**src/rtl/seq_multiplier_if.sv**
```systemverilog
// rtl/seq_multiplier_if.sv - start/busy/done operand and product bundle for seq_multiplier
interface seq_multiplier_if #(
    parameter int WIDTH = 4
);
    logic                 start;
    logic [WIDTH-1:0]     A;
    logic [WIDTH-1:0]     B;
    logic                 busy;
    logic                 done;
    logic [2*WIDTH-1:0]   P;

    modport master (output start, A, B, input busy, done, P);
    modport slave  (input start, A, B, output busy, done, P);
endinterface

```
**src/rtl/seq_multiplier.sv**
```systemverilog
// rtl/seq_multiplier.sv - iterative unsigned shift-add multiplier, one partial product per clock
// Optional: SEQ_MULTIPLIER_EARLY_TERM_EN ends the operation once no multiplier bits remain.
module seq_multiplier #(
    parameter int WIDTH = 4
) (
    input  logic             clk,
    input  logic             rst_n,
    seq_multiplier_if.slave  bus
);
    localparam int PW = 2 * WIDTH;
    localparam int CW = $clog2(WIDTH);
    localparam logic [CW-1:0] LAST_ITER = CW'(WIDTH - 1);

    typedef enum logic [1:0] {IDLE, CALC, DONE} state_t;

    state_t          state;
    logic [PW-1:0]   acc;
    logic [PW-1:0]   mcand;
    logic [WIDTH-1:0] mult;
    logic [CW-1:0]   cnt;
    logic [PW-1:0]   acc_next;
    logic [WIDTH-1:0] mult_next;
    logic            last;
    logic            busy_r;
    logic            done_r;
    logic [PW-1:0]   p_r;

    always_comb begin
        acc_next  = acc + (mult[0] ? mcand : '0);
        mult_next = mult >> 1;
`ifdef SEQ_MULTIPLIER_EARLY_TERM_EN
        last      = (cnt == LAST_ITER) || (mult_next == '0);
`else
        last      = (cnt == LAST_ITER);
`endif
    end

    always_ff @(posedge clk) begin
        if (!rst_n) begin
            state  <= IDLE;
            acc    <= '0;
            mcand  <= '0;
            mult   <= '0;
            cnt    <= '0;
            busy_r <= 1'b0;
            done_r <= 1'b0;
            p_r    <= '0;
        end else begin
            case (state)
                IDLE, DONE: begin
                    done_r <= 1'b0;
                    busy_r <= 1'b0;
                    state  <= IDLE;
                    if (bus.start) begin
                        mcand <= PW'(bus.A);
                        mult  <= bus.B;
                        acc   <= '0;
                        cnt   <= '0;
`ifdef SEQ_MULTIPLIER_EARLY_TERM_EN
                        // A zero operand cannot contribute anything, so skip the iterations.
                        if (bus.A == '0 || bus.B == '0) begin
                            p_r    <= '0;
                            done_r <= 1'b1;
                            state  <= DONE;
                        end else begin
                            busy_r <= 1'b1;
                            state  <= CALC;
                        end
`else
                        busy_r <= 1'b1;
                        state  <= CALC;
`endif
                    end
                end
                CALC: begin
                    acc   <= acc_next;
                    mcand <= mcand << 1;
                    mult  <= mult_next;
                    cnt   <= cnt + 1'b1;
                    if (last) begin
                        p_r    <= acc_next;
                        busy_r <= 1'b0;
                        done_r <= 1'b1;
                        state  <= DONE;
                    end
                end
                default: begin
                    busy_r <= 1'b0;
                    done_r <= 1'b0;
                    state  <= IDLE;
                end
            endcase
        end
    end

    assign bus.busy = busy_r;
    assign bus.done = done_r;
    assign bus.P    = p_r;
endmodule
```
**src/flat_wrapper.sv**
```systemverilog
// flat-port wrapper written by rule: the top's interface ports become plain ports
module seq_multiplier_flat 
#(
    parameter int WIDTH = 4
)
  (clk, rst_n, bus_start, bus_A, bus_B, bus_busy, bus_done, bus_P);
  seq_multiplier_if #(.WIDTH(WIDTH)) bus_i ();
  input  logic clk;
  input  logic rst_n;
  input wire logic [$bits(bus_i.start)-1:0] bus_start;
  input wire logic [$bits(bus_i.A)-1:0] bus_A;
  input wire logic [$bits(bus_i.B)-1:0] bus_B;
  output wire logic [$bits(bus_i.busy)-1:0] bus_busy;
  output wire logic [$bits(bus_i.done)-1:0] bus_done;
  output wire logic [$bits(bus_i.P)-1:0] bus_P;
  assign bus_i.start = bus_start;
  assign bus_i.A = bus_A;
  assign bus_i.B = bus_B;
  assign bus_busy = bus_i.busy;
  assign bus_done = bus_i.done;
  assign bus_P = bus_i.P;
  seq_multiplier #(.WIDTH(WIDTH)) u_core (.clk(clk), .rst_n(rst_n), .bus(bus_i));
endmodule
```
**config.mk**
```make
export PLATFORM = asap7
export DESIGN_NAME = seq_multiplier_flat
export DESIGN_NICKNAME = d
export VERILOG_FILES = /design/src/rtl/seq_multiplier_if.sv /design/src/rtl/seq_multiplier.sv /design/src/flat_wrapper.sv
export SDC_FILE = /design/constraint.sdc
export NUM_CORES = 1
export LEC_CHECK = 0
export BUFFER_PORTS_ARGS = -buffer_cell BUFx3_ASAP7_75t_R
export CAP_MARGIN = 20
export CORE_MARGIN = 1.5
export CORE_UTILIZATION = 45
export CORNER = BC
export DETAILED_ROUTE_END_ITERATION = 8
export PLACE_DENSITY_LB_ADDON = 0.05
export SLEW_MARGIN = 20
export SYNTH_ARGS = -nofsm -noshare
export SYNTH_HDL_FRONTEND = slang
export SYNTH_SLANG_ARGS = --single-unit
```
**constraint.sdc**
```tcl
# times in ps, capacitances in fF
create_clock -name clk -period 850 [get_ports clk]
set_input_delay 127.5 -clock clk [delete_from_list [all_inputs] [get_ports clk]]
set_output_delay 127.5 -clock clk [all_outputs]
set_load 1 [all_outputs]
```
# [After elaboration in Yosys (flattened, before gate mapping)]
# Cells that the tools add are included.
[totals] register_bits=34 output_inout_bits=10 word_cells=36
[op_classes] add_sub_neg=2 n_eq_ne=5 muxes=15 n_reduce_logical=6
[ops] cell="$pmux 8 s2" count=2
[ops] cell="$mux 8" count=3
[ops] cell="$add 8x8->8" count=1
[ops] cell="$pmux 2 s2" count=2
[ops] cell="$pmux 4 s2" count=1
[ops] cell="$reduce_and 2->1" count=3
[ops] cell="$eq 2x2->1 const B" count=2
[ops] cell="$mux 2" count=2
[ops] cell="$mux 4" count=1
[ops] cell="$mux 1" count=3
[ops] cell="$add 2x1->2 const B" count=1
[ops] cell="$eq 2x1->1 const B" count=1
[ops] cell="$logic_not 2->1" count=1
[ops] cell="$ne 2x1->1 const B" count=1
[ops] cell="$ne 2x2->1 const B" count=1
[ops] cell="$pmux 1 s2" count=1
[ops] cell="$reduce_bool 2->1" count=1
[ops] cell="$reduce_or 2->1" count=1

# [Logic depth before layout (Yosys ltp)]
# Gate-level depths: netlist of run 1.
[depth] depth_word=4 depth_mapped=11 mapped_depth_nobuf=9

# [Worst setup path after synthesis of run 1]
# Ideal clock, no wire load.
[synth_timing] kind="register -> register" startpoint="register u_core.mult[0]" endpoint="register u_core.acc[6]" arrival_ps=264.8 path_slack_ps=569.8 stages_incl_launch_ff=12 path_buffers=2 period_less_slack_ps=280.2 path_cell_list="DFFHQNx1 BUFx6f BUFx2 OR3x1 FAx1 INVx1 OA21x2 OA21x2 OA21x2 OA22x2 XNOR2x2 AO32x1"
[synth_between] elab_chain_len=3
[synth_rtl] item="from (decl)" line="seq_multiplier.sv:19" text="logic [WIDTH-1:0] mult;"
[synth_rtl] item="from (signal assigned)" line="seq_multiplier.sv:56" text="mult <= bus.B;"
[synth_rtl] item="from (signal assigned)" line="seq_multiplier.sv:78" text="mult <= mult_next;"
[synth_rtl] item="$mux 8" line="seq_multiplier.sv:29" text="acc_next = acc + (mult[0] ? mcand : '0);"
[synth_rtl] item="$add 8x8->8" line="seq_multiplier.sv:29"
[synth_rtl] item="$pmux 8 s2" line="seq_multiplier.sv:49" text="case (state)"
[synth_rtl] item="to (signal assigned)" line="seq_multiplier.sv:76" text="acc <= acc_next;"
[synth_rtl] item="to (decl)" line="seq_multiplier.sv:17" text="logic [PW-1:0] acc;"
# No other way between the ends.
# A chain may end at the register's enable or synchronous reset.

# [Worst setup path in the final report of run 1]
# Same ends and word-level chain as after synthesis.

==> results of run 1 <==
[cells by family (layout without fill, tap and decap cells)]
group           Yosys count  in the layout  share of synthesized area
xor+xnor                 13             13                     0.0812
simple gates             51             51                      0.174
compound gates           60             60                      0.258
fa+ha+maj                 3              3                     0.0178
flops                    33             33                      0.367
buf+inv                  44             56                      0.102
[cell usage after synthesis]
library cell  count
OAI22x1           4
OR5x1             1
XNOR2x1           3
INVx1            29
AO33x2            1
DFFHQNx1         33
AO221x1           3
AO32x1           19
OAI21x1           1
OR2x2             6
BUFx6f            4
OR4x1             2
NAND2x1           3
FAx1              1
AO21x1           16
OR2x4             1
BUFx2             9
XNOR2x2          10
OR3x1             8
NOR2x1           10
MAJx2             2
OA21x2            9
OA22x2            3
OA33x2            1
AND2x2           15
AOI21x1           3
AND3x1            5
BUFx3             2
[registers in the layout, summed over array words and instances, names as in the netlist]
name             flops
u_core.mult          4
u_core.bus.done      1
u_core.state         2
u_core.bus.P         8
u_core.acc           8
u_core.mcand         8
u_core.cnt           2
[metal layers]
layer / global-route usage / vias to the layer above
M7: 0 / -
M1: - / 721
M4: 0.0213 / 15
M5: 0.0134 / 0
M3: 0.116 / 85
M2: 0.103 / 1029
M6: 0 / 0
[worst max-delay path by stage]
stage / start / to / slack [ps] / cells after the start
after global routing: u_core.mult[0] / u_core.acc[6] / 545 / 9
after floorplan: u_core.mult[0] / u_core.acc[6] / 570 / 11
after global placement: u_core.mult[0] / u_core.acc[6] / 556 / 9
final: u_core.mult[0] / u_core.acc[6] / 555 / 9
after detailed placement: u_core.mult[0] / u_core.acc[6] / 552 / 9
after CTS: u_core.mult[0] / u_core.acc[6] / 555 / 9
[power groups by stage]
stage	clock network [mW]	logic (mW)	registers [mW]
final	0.0365	0.0122	0.0628
after floorplan	0	0.0120	0.0636
after global routing	0.0386	0.0128	0.0630
after CTS	0.0370	0.0122	0.0628
after global placement	0	0.0121	0.0651
after detailed placement	0	0.0121	0.0652
[per-stage QoR]
step                      hold slack (ps)  std cells
after floorplan                      35.0        204
after global placement               37.0        263
after detailed placement             36.3        263
after CTS                            36.9        270
after global routing                 39.3        270
final                                37.1        270
[cell type report]
type | instances | area [um2]
clock buffer | 6 | 0.598
clock inverter | 1 | 0.0729
fill | 320 | 26.7
inverter | 29 | 1.27
multi-input combinational | 127 | 13.9
sequential | 33 | 9.62
tap | 54 | 1.57
timing repair buffer | 20 | 1.75
==> impl_metrics.json, run 1 <==
{
  "slew_headroom": 0.578,
  "yosysTopAreaCellShare": 0.367,
  "crit_top_cell": "OA21x2",
  "ys_top_cells_by_area": "DFFHQNx1 (37%), AO32x1 (8.5%), XNOR2x2 (6.1%)",
  "r2r-start": "u_core.mult[0]",
  "avgSynthCellArea_um2": 0.128,
  "chipWidth_um": 10.6,
  "crit_type": "flop to flop",
  "mostFrequentLayoutCells": "DFFHQNx1 (33), INVx1 (29), BUFx3 (20)",
  "worstPathRequired_ps": 880,
  "grt_overflow": 0,
  "p_comb_frac": 0.110,
  "wl_m4_um": 34,
  "finalPower_mw": 0.112,
  "syn_inst": 204,
  "cp.arrival_ps": 325,
  "finalWorstSetupSlack_ps": 555,
  "ir_drop_mv": 0.640,
  "setup_viol": 0,
  "m2_length_um": 179,
  "yosys_warnings": 1,
  "rsz0062_at_grt": "false",
  "num_antenna_cells": 0,
  "utilization": 0.519,
  "die_h_um": 10.6,
  "finClkSkew_ps": 3.99,
  "area_growth_pct": 9.85,
  "r2r_setup_slack_ps": 555,
  "cp_slowest_stage_delay_ps": 90,
  "p_seq_frac": 0.563,
  "clock_sinks": 33,
  "post_drt_via_cell_ratio": 6.85,
  "wl_per_cell_um": 1.75,
  "final_common_cell": "DFFHQNx1",
  "critical_path_peak_fanout": 22,
  "worstSetupEndpointType": "flop",
  "numCtsBuffers": 5,
  "wl_um": 473,
  "final_layout_size_suffix_gt1_frac": 0.347,
  "power_switching_share": 0.262,
  "port-buffer-count": 20,
  "fin_area_um2": 28.8,
  "ctsLongestPathBuffers": 2,
  "path_delay_family": "flip-flops",
  "final_hold_viol_count": 0,
  "path_buf_inv": 1,
  "place_hpwl_um": 351,
  "grt_pass1_vias": 1698,
  "tritoncts": "built",
  "ys_seq_area_frac": 0.367,
  "hp-class": "flop to flop",
  "yosys.cell_types.count": 28,
  "report.final.slew_viol_count": 0,
  "cts-hold-fix-buffers": 0,
  "nNetsFinal": 228,
  "worstSetupStartpointType": "flop",
  "cp_slowest_cell": "DFFHQNx1",
  "worstMarginPinSlew_ps": 135,
  "wl_m3_um": 249,
  "clk_pin_slew_ps": 22,
  "coreArea_um2": 55.5,
  "post-cts-setup-buffers": 0,
  "die_area_um2": 113,
  "syn_nets": 216,
  "grt_max_degree": 30,
  "drc": 0,
  "ys_ff_latch": 33,
  "post_dp_cell_area_um2": 28.1,
  "r2r_end": "u_core.acc[6]",
  "ioPinCount": 21,
  "r2r_cells": 9,
  "num_vias": 1850,
  "fin_setup_tns_ps": 0,
  "p_per_area_nw_per_um2": 3880,
  "synth_largest_area_cell": "DFFHQNx1",
  "path_cells": "OR3x1 -> FAx1 -> INVx1 -> OA21x2 -> OA21x2 -> OA21x2 -> OA22x2 -> XNOR2x2 -> AO32x1",
  "synthesis.area_um2": 26.2,
  "power_leakage_nw": 18.6,
  "place.gp.congestion": 0.517,
  "fmax_ghz": 3.39,
  "fin_crit_sh": 0.347,
  "place_ws_ps": 552,
  "grt_pass1_wl_um": 770,
  "cts-root-buf": "BUFx2",
  "cap_violations": 0,
  "cts_max_level": 2,
  "drtIter0Drc": 21,
  "worstHoldEndpoint": "u_core.mcand[7]",
  "hp-start": "u_core.mcand[7]",
  "p_int_mw": 0.0824,
  "start_util": 0.472,
  "ctsResizeCount": 0,
  "p_clk_frac": 0.327,
  "first_pass_iters": 2,
  "grt.total_usage": 0.0528,
  "power_switching_mw": 0.0292,
  "hold_depth": 1,
  "worstSkewPairLatency_ps": 38,
  "ant_nets": 0,
  "status": "finished clean",
  "period_minus_slack_ps": 295,
  "num_rows": 27,
  "routed.top_layer": "M5"
}
Note: power is estimated with default switching activity, not from simulation.
==> inputs of run 2 (changes only) <==
==> constraint.sdc (replaced) <==
# times in ps, capacitances in fF
create_clock -name clk -period 300 [get_ports clk]
set_input_delay 45 -clock clk [delete_from_list [all_inputs] [get_ports clk]]
set_output_delay 45 -clock clk [all_outputs]
set_load 1 [all_outputs]
==> run 2 against run 1 <==
Non-clock buffer count rose by 1. Worst hold slack got worse by 4.6 ps. Design area rose by 0.15%. Sequential share of layout area fell by 0.051 points. Sequential cell count did not move. Via count fell by 2.3%. Global-route usage rose by 0.46 points. First-iteration DRC count rose to 3.0 times the previous value. Sequential power rose to 2.8 times the previous value. Critical path type unchanged. Largest power group unchanged.
==> impl_metrics.json, run 2 (same netlist as run 1, synthesis figures left out) <==
{
  "status": "finished clean",
  "p_per_area_nw_per_um2": 10700,
  "cp_slowest_cell": "DFFHQNx1",
  "cts-hold-fix-buffers": 0,
  "crit_top_cell": "OA21x2",
  "power_leakage_nw": 18.7,
  "wl_um": 497,
  "layout.cells.non_filler": 272,
  "num_vias": 1807,
  "grt.total_usage": 0.0575,
  "post_drt_via_cell_ratio": 6.64,
  "grt_overflow": 0,
  "worstSetupStartpointType": "flop",
  "ioPinCount": 21,
  "worstPathRequired_ps": 329,
  "path_depth": 9,
  "period_minus_slack_ps": 241,
  "final_common_cell": "DFFHQNx1",
  "clk_pin_slew_ps": 23,
  "final_hold_viol_count": 0,
  "rsz0062_at_grt": "false",
  "die_area_um2": 113,
  "num_antenna_cells": 0,
  "report.final.slew_viol_count": 0,
  "ctsLongestPathBuffers": 2,
  "final_layout_size_suffix_gt1_frac": 0.353,
  "power_switching_share": 0.273,
  "ctsResizeCount": 0,
  "cp_slowest_stage_delay_ps": 48,
  "r2r_cells": 9,
  "grt_pass1_vias": 1809,
  "power_switching_mw": 0.0839,
  "r2r_setup_slack_ps": 59,
  "mostFrequentLayoutCells": "DFFHQNx1 (33), INVx1 (29), BUFx3 (21)",
  "path_buf_inv": 1,
  "p_comb_frac": 0.122,
  "hp-class": "input port to flop",
  "nNetsFinal": 229,
  "ir_drop_mv": 1.94,
  "die_h_um": 10.6,
  "ant_nets": 0,
  "chipWidth_um": 10.6,
  "cts_max_level": 2,
  "worstMarginPinSlew_ps": 74.1,
  "tritoncts": "built",
  "cp-endpoint": "u_core.acc[6]",
  "place_inst": 264,
  "p_clk_frac": 0.307,
  "worstSetupEndpointType": "flop",
  "wl_per_cell_um": 1.83,
  "port-buffer-count": 20,
  "start_util": 0.472,
  "cp.arrival_ps": 270,
  "grt_max_degree": 30,
  "finClkSkew_ps": 2.83,
  "crit_start": "u_core.mcand[0]",
  "crit_type": "flop to flop",
  "fin_setup_tns_ps": 0,
  "clock_sinks": 33,
  "numCtsBuffers": 5,
  "r2r-start": "u_core.mcand[0]",
  "place_hpwl_um": 367,
  "area_growth_pct": 10.0,
  "slew_headroom": 0.768,
  "path_delay_family": "compound AO/OA/AOI/OAI gates",
  "drtIter0Drc": 64,
  "p_seq_frac": 0.571,
  "setup_viol": 0,
  "critical_path_peak_fanout": 4,
  "path_cells": "OR3x1 -> FAx1 -> INVx1 -> OA21x2 -> OA21x2 -> OA21x2 -> OA22x2 -> XNOR2x2 -> AO32x1",
  "p_int_mw": 0.223,
  "fin_crit_sh": 0.803,
  "drc": 0,
  "cts-root-buf": "BUFx2",
  "cap_violations": 0,
  "fmax_ghz": 4.15,
  "post-cts-setup-buffers": 0,
  "place.gp.congestion": 0.535,
  "coreArea_um2": 55.5,
  "grt_pass1_wl_um": 825,
  "first_pass_iters": 4,
  "r2r_end": "u_core.acc[6]",
  "num_rows": 27,
  "worstSkewPairLatency_ps": 37
}
[run 2: area by class of cell]
type / instances / area [um2]
Tap cell: 54 / 1.57
Sequential cell: 33 / 9.62
Timing Repair Buffer: 21 / 1.84
Multi-Input combinational cell: 127 / 13.9
Clock buffer: 7 / 0.554
Fill cell: 333 / 26.7
Inverter: 29 / 1.27
Clock inverter: 1 / 0.0729
[run 2: worst min path at each step]
stage                     from               to  slack (ps)  cells after the start
3_3_place_gp   u_core.mcand[7]  u_core.mcand[7]          37                      1
3_5_place_dp   u_core.mcand[7]  u_core.mcand[7]          37                      1
6_report              bus_B[3]   u_core.mult[3]          33                      3
2_1_floorplan  u_core.mcand[7]  u_core.mcand[7]          35                      1
5_1_grt               bus_A[0]  u_core.mcand[0]          31                      3
4_1_cts               bus_A[0]  u_core.mcand[0]          32                      3
[run 2: worst min-delay path: stages]
cell and delay [ps]:
BUFx3 10, AO32x1 16, AND2x2 13
[run 2: stage by stage]
| step | total power, mW | instance area [um2] | utilization | setup WS, ps | hold slack, ps |
|---|---|---|---|---|---|
| 2_1_floorplan | 0.214 | 26.2 | - | 19.8 | 35.0 |
| 3_3_place_gp | 0.219 | 28.2 | 0.508 | 62.6 | 36.5 |
| 3_5_place_dp | 0.220 | 28.2 | 0.508 | 59.2 | 37.4 |
| 4_1_cts | 0.309 | 28.8 | 0.519 | 60.6 | 31.9 |
| 5_1_grt | 0.316 | 28.8 | 0.519 | 52.1 | 30.6 |
| 6_report | 0.307 | 28.8 | 0.519 | 59.1 | 32.5 |
[run 2: power groups by stage]
stage,Sequential (mW),Clock [mW],Combinational [mW]
after CTS,0.175,0.0962,0.0375
after global placement,0.182,0,0.0372
final,0.175,0.0943,0.0375
after global routing,0.176,0.101,0.0393
after detailed placement,0.182,0,0.0374
after floorplan,0.180,0,0.0340
[run 2: metal layers]
layer  wire length [um]  GRT usage  part of all wire  vias to the layer above
M3                  268      0.128              0.54                       88
M6                    0          0                 0                        0
M4                   41     0.0242             0.082                       17
M1                    -          -                 -                      725
M5                    7     0.0134             0.014                        0
M7                    0          0                 0                        -
M2                  179      0.111              0.36                      977
==> inputs of run 3 (changes only) <==
==> constraint.sdc (replaced) <==
# times in ps, capacitances in fF
create_clock -name clk -period 240 [get_ports clk]
set_input_delay 36 -clock clk [delete_from_list [all_inputs] [get_ports clk]]
set_output_delay 36 -clock clk [all_outputs]
set_load 1 [all_outputs]
==> run 3 against run 2 <==
Sequential cell count unchanged. Clock skew increased by 0.41 ps. Utilization increased by 1.8 points. Critical path depth unchanged. Largest cell class unchanged. Largest power group unchanged. Highest routed layer unchanged.
==> impl_metrics.json, run 3 (same netlist as run 1, synthesis figures left out) <==
{
  "status": "finished clean",
  "worstMarginPinSlew_ps": 73.3,
  "grt_max_degree": 30,
  "clk_pin_slew_ps": 24,
  "worstSkewPairLatency_ps": 38,
  "first_pass_iters": 3,
  "num_rows": 27,
  "multi_input_area_um2": 13.9,
  "area_growth_pct": 13.8,
  "grt_pass1_wl_um": 790,
  "m2_length_um": 193,
  "cp.arrival_ps": 264,
  "p_comb_frac": 0.123,
  "port-buffer-count": 20,
  "p_int_mw": 0.312,
  "grt_overflow": 0,
  "die_h_um": 10.6,
  "utilization": 0.537,
  "cts_max_level": 2,
  "post_dp_cell_area_um2": 29.0,
  "post_drt_via_cell_ratio": 6.47,
  "drc": 0,
  "nNetsFinal": 238,
  "r2r_cells": 9,
  "layout.cells.non_filler": 281,
  "power_switching_mw": 0.105,
  "wl_per_cell_um": 1.72,
  "num_vias": 1819,
  "worstPathRequired_ps": 270,
  "hold_depth": 3,
  "ir_drop_mv": 3.38,
  "mostFrequentLayoutCells": "DFFHQNx1 (33), BUFx3 (30), INVx1 (29)",
  "finClkSkew_ps": 3.24,
  "hp-class": "input port to flop",
  "rsz0062_at_grt": "false",
  "report.final.slew_viol_count": 0,
  "fin_area_um2": 29.8,
  "r2r_end": "u_core.acc[6]",
  "place.gp.congestion": 0.524,
  "power_leakage_nw": 20.0,
  "slew_headroom": 0.771,
  "final_common_cell": "DFFHQNx1",
  "ioPinCount": 21,
  "seqCellArea_um2": 9.62,
  "start_util": 0.472,
  "cts-hold-fix-buffers": 0,
  "numCtsBuffers": 5,
  "cts-root-buf": "BUFx2",
  "p_clk_frac": 0.355,
  "coreArea_um2": 55.5,
  "ant_nets": 0,
  "crit_type": "flop to flop",
  "r2r_setup_slack_ps": 6,
  "critical_path_peak_fanout": 4,
  "num_antenna_cells": 0,
  "place_inst": 273,
  "tritoncts": "built",
  "p_seq_frac": 0.522,
  "clock_sinks": 33,
  "ctsLongestPathBuffers": 2,
  "chipWidth_um": 10.6,
  "r2r-start": "u_core.mult[0]",
  "place_hpwl_um": 363,
  "drtIter0Drc": 65,
  "p_per_area_nw_per_um2": 14000,
  "grt.total_usage": 0.0543,
  "worstSetupEndpointType": "flop",
  "final_hold_viol_count": 0,
  "setup_viol": 0,
  "hp-start": "bus_A[0]",
  "grt_pass1_vias": 1715,
  "wl_m4_um": 32,
  "fin_crit_sh": 0.976,
  "finalWorstSetupSlack_ps": 5.74,
  "cap_violations": 0,
  "final_layout_size_suffix_gt1_frac": 0.379,
  "power_switching_share": 0.252,
  "ctsResizeCount": 0,
  "post-cts-setup-buffers": 0,
  "worstHoldEndpoint": "u_core.mcand[0]",
  "place_ws_ps": 4.67,
  "fillers": 300,
  "period_minus_slack_ps": 234,
  "fmax_ghz": 4.27,
  "worstSetupStartpointType": "flop",
  "wl_m3_um": 248,
  "wl_um": 482,
  "die_area_um2": 113
}
[run 3: critical path, stage by stage, from the launching register on]
cell      delay (ps)
DFFHQNx1          48
OR3x1             29
FAx1              24
INVx1             15
OA21x2            20
OA21x2            16
OA21x2            18
OA22x2            18
XNOR2x2           21
AO32x1            17
[run 3: worst max path at each step]
stage,start,end,slack (ps)
6_report,u_core.mult[0],u_core.acc[6],6
5_1_grt,u_core.mult[0],u_core.acc[6],0.003
4_1_cts,u_core.mult[0],u_core.acc[6],6
3_5_place_dp,u_core.mult[0],u_core.acc[6],5
3_3_place_gp,u_core.mult[0],u_core.acc[6],8
2_1_floorplan,u_core.mult[0],u_core.acc[6],-23
[run 3: layer usage]
| metal | up-vias | share of wire | track usage |
|---|---|---|---|
| M7 | - | 0 | 0 |
| M5 | 0 | 0.015 | 0.0130 |
| M3 | 65 | 0.51 | 0.116 |
| M1 | 743 | - | - |
| M4 | 12 | 0.066 | 0.0220 |
| M6 | 0 | 0 | 0 |
| M2 | 999 | 0.40 | 0.110 |
[run 3: cell type report]
class,instances,area share
Multi-Input combinational cell,127,0.466
Sequential cell,33,0.323
Timing Repair Buffer,30,0.0880
Tap cell,54,0.0528
Inverter,29,0.0425
Clock buffer,8,0.0279
[run 3: per-stage QoR]
stage / power, mW / TNS (ps) / hold slack [ps]
finish: 0.418 / 0 / 23.2
global placement: 0.278 / 0 / 36.9
global route: 0.429 / 0 / 21.6
CTS: 0.420 / 0 / 22.6
floorplan: 0.270 / -50.9 / 35.0
detailed placement: 0.278 / 0 / 36.4
[run 3: power groups by stage]
| stage | Clock [mW] | Sequential [mW] | Combinational [mW] |
|---|---|---|---|
| floorplan | 0 | 0.225 | 0.0445 |
| global placement | 0 | 0.227 | 0.0511 |
| detailed placement | 0 | 0.227 | 0.0513 |
| CTS | 0.150 | 0.218 | 0.0515 |
| global route | 0.157 | 0.219 | 0.0537 |
| finish | 0.148 | 0.218 | 0.0515 |
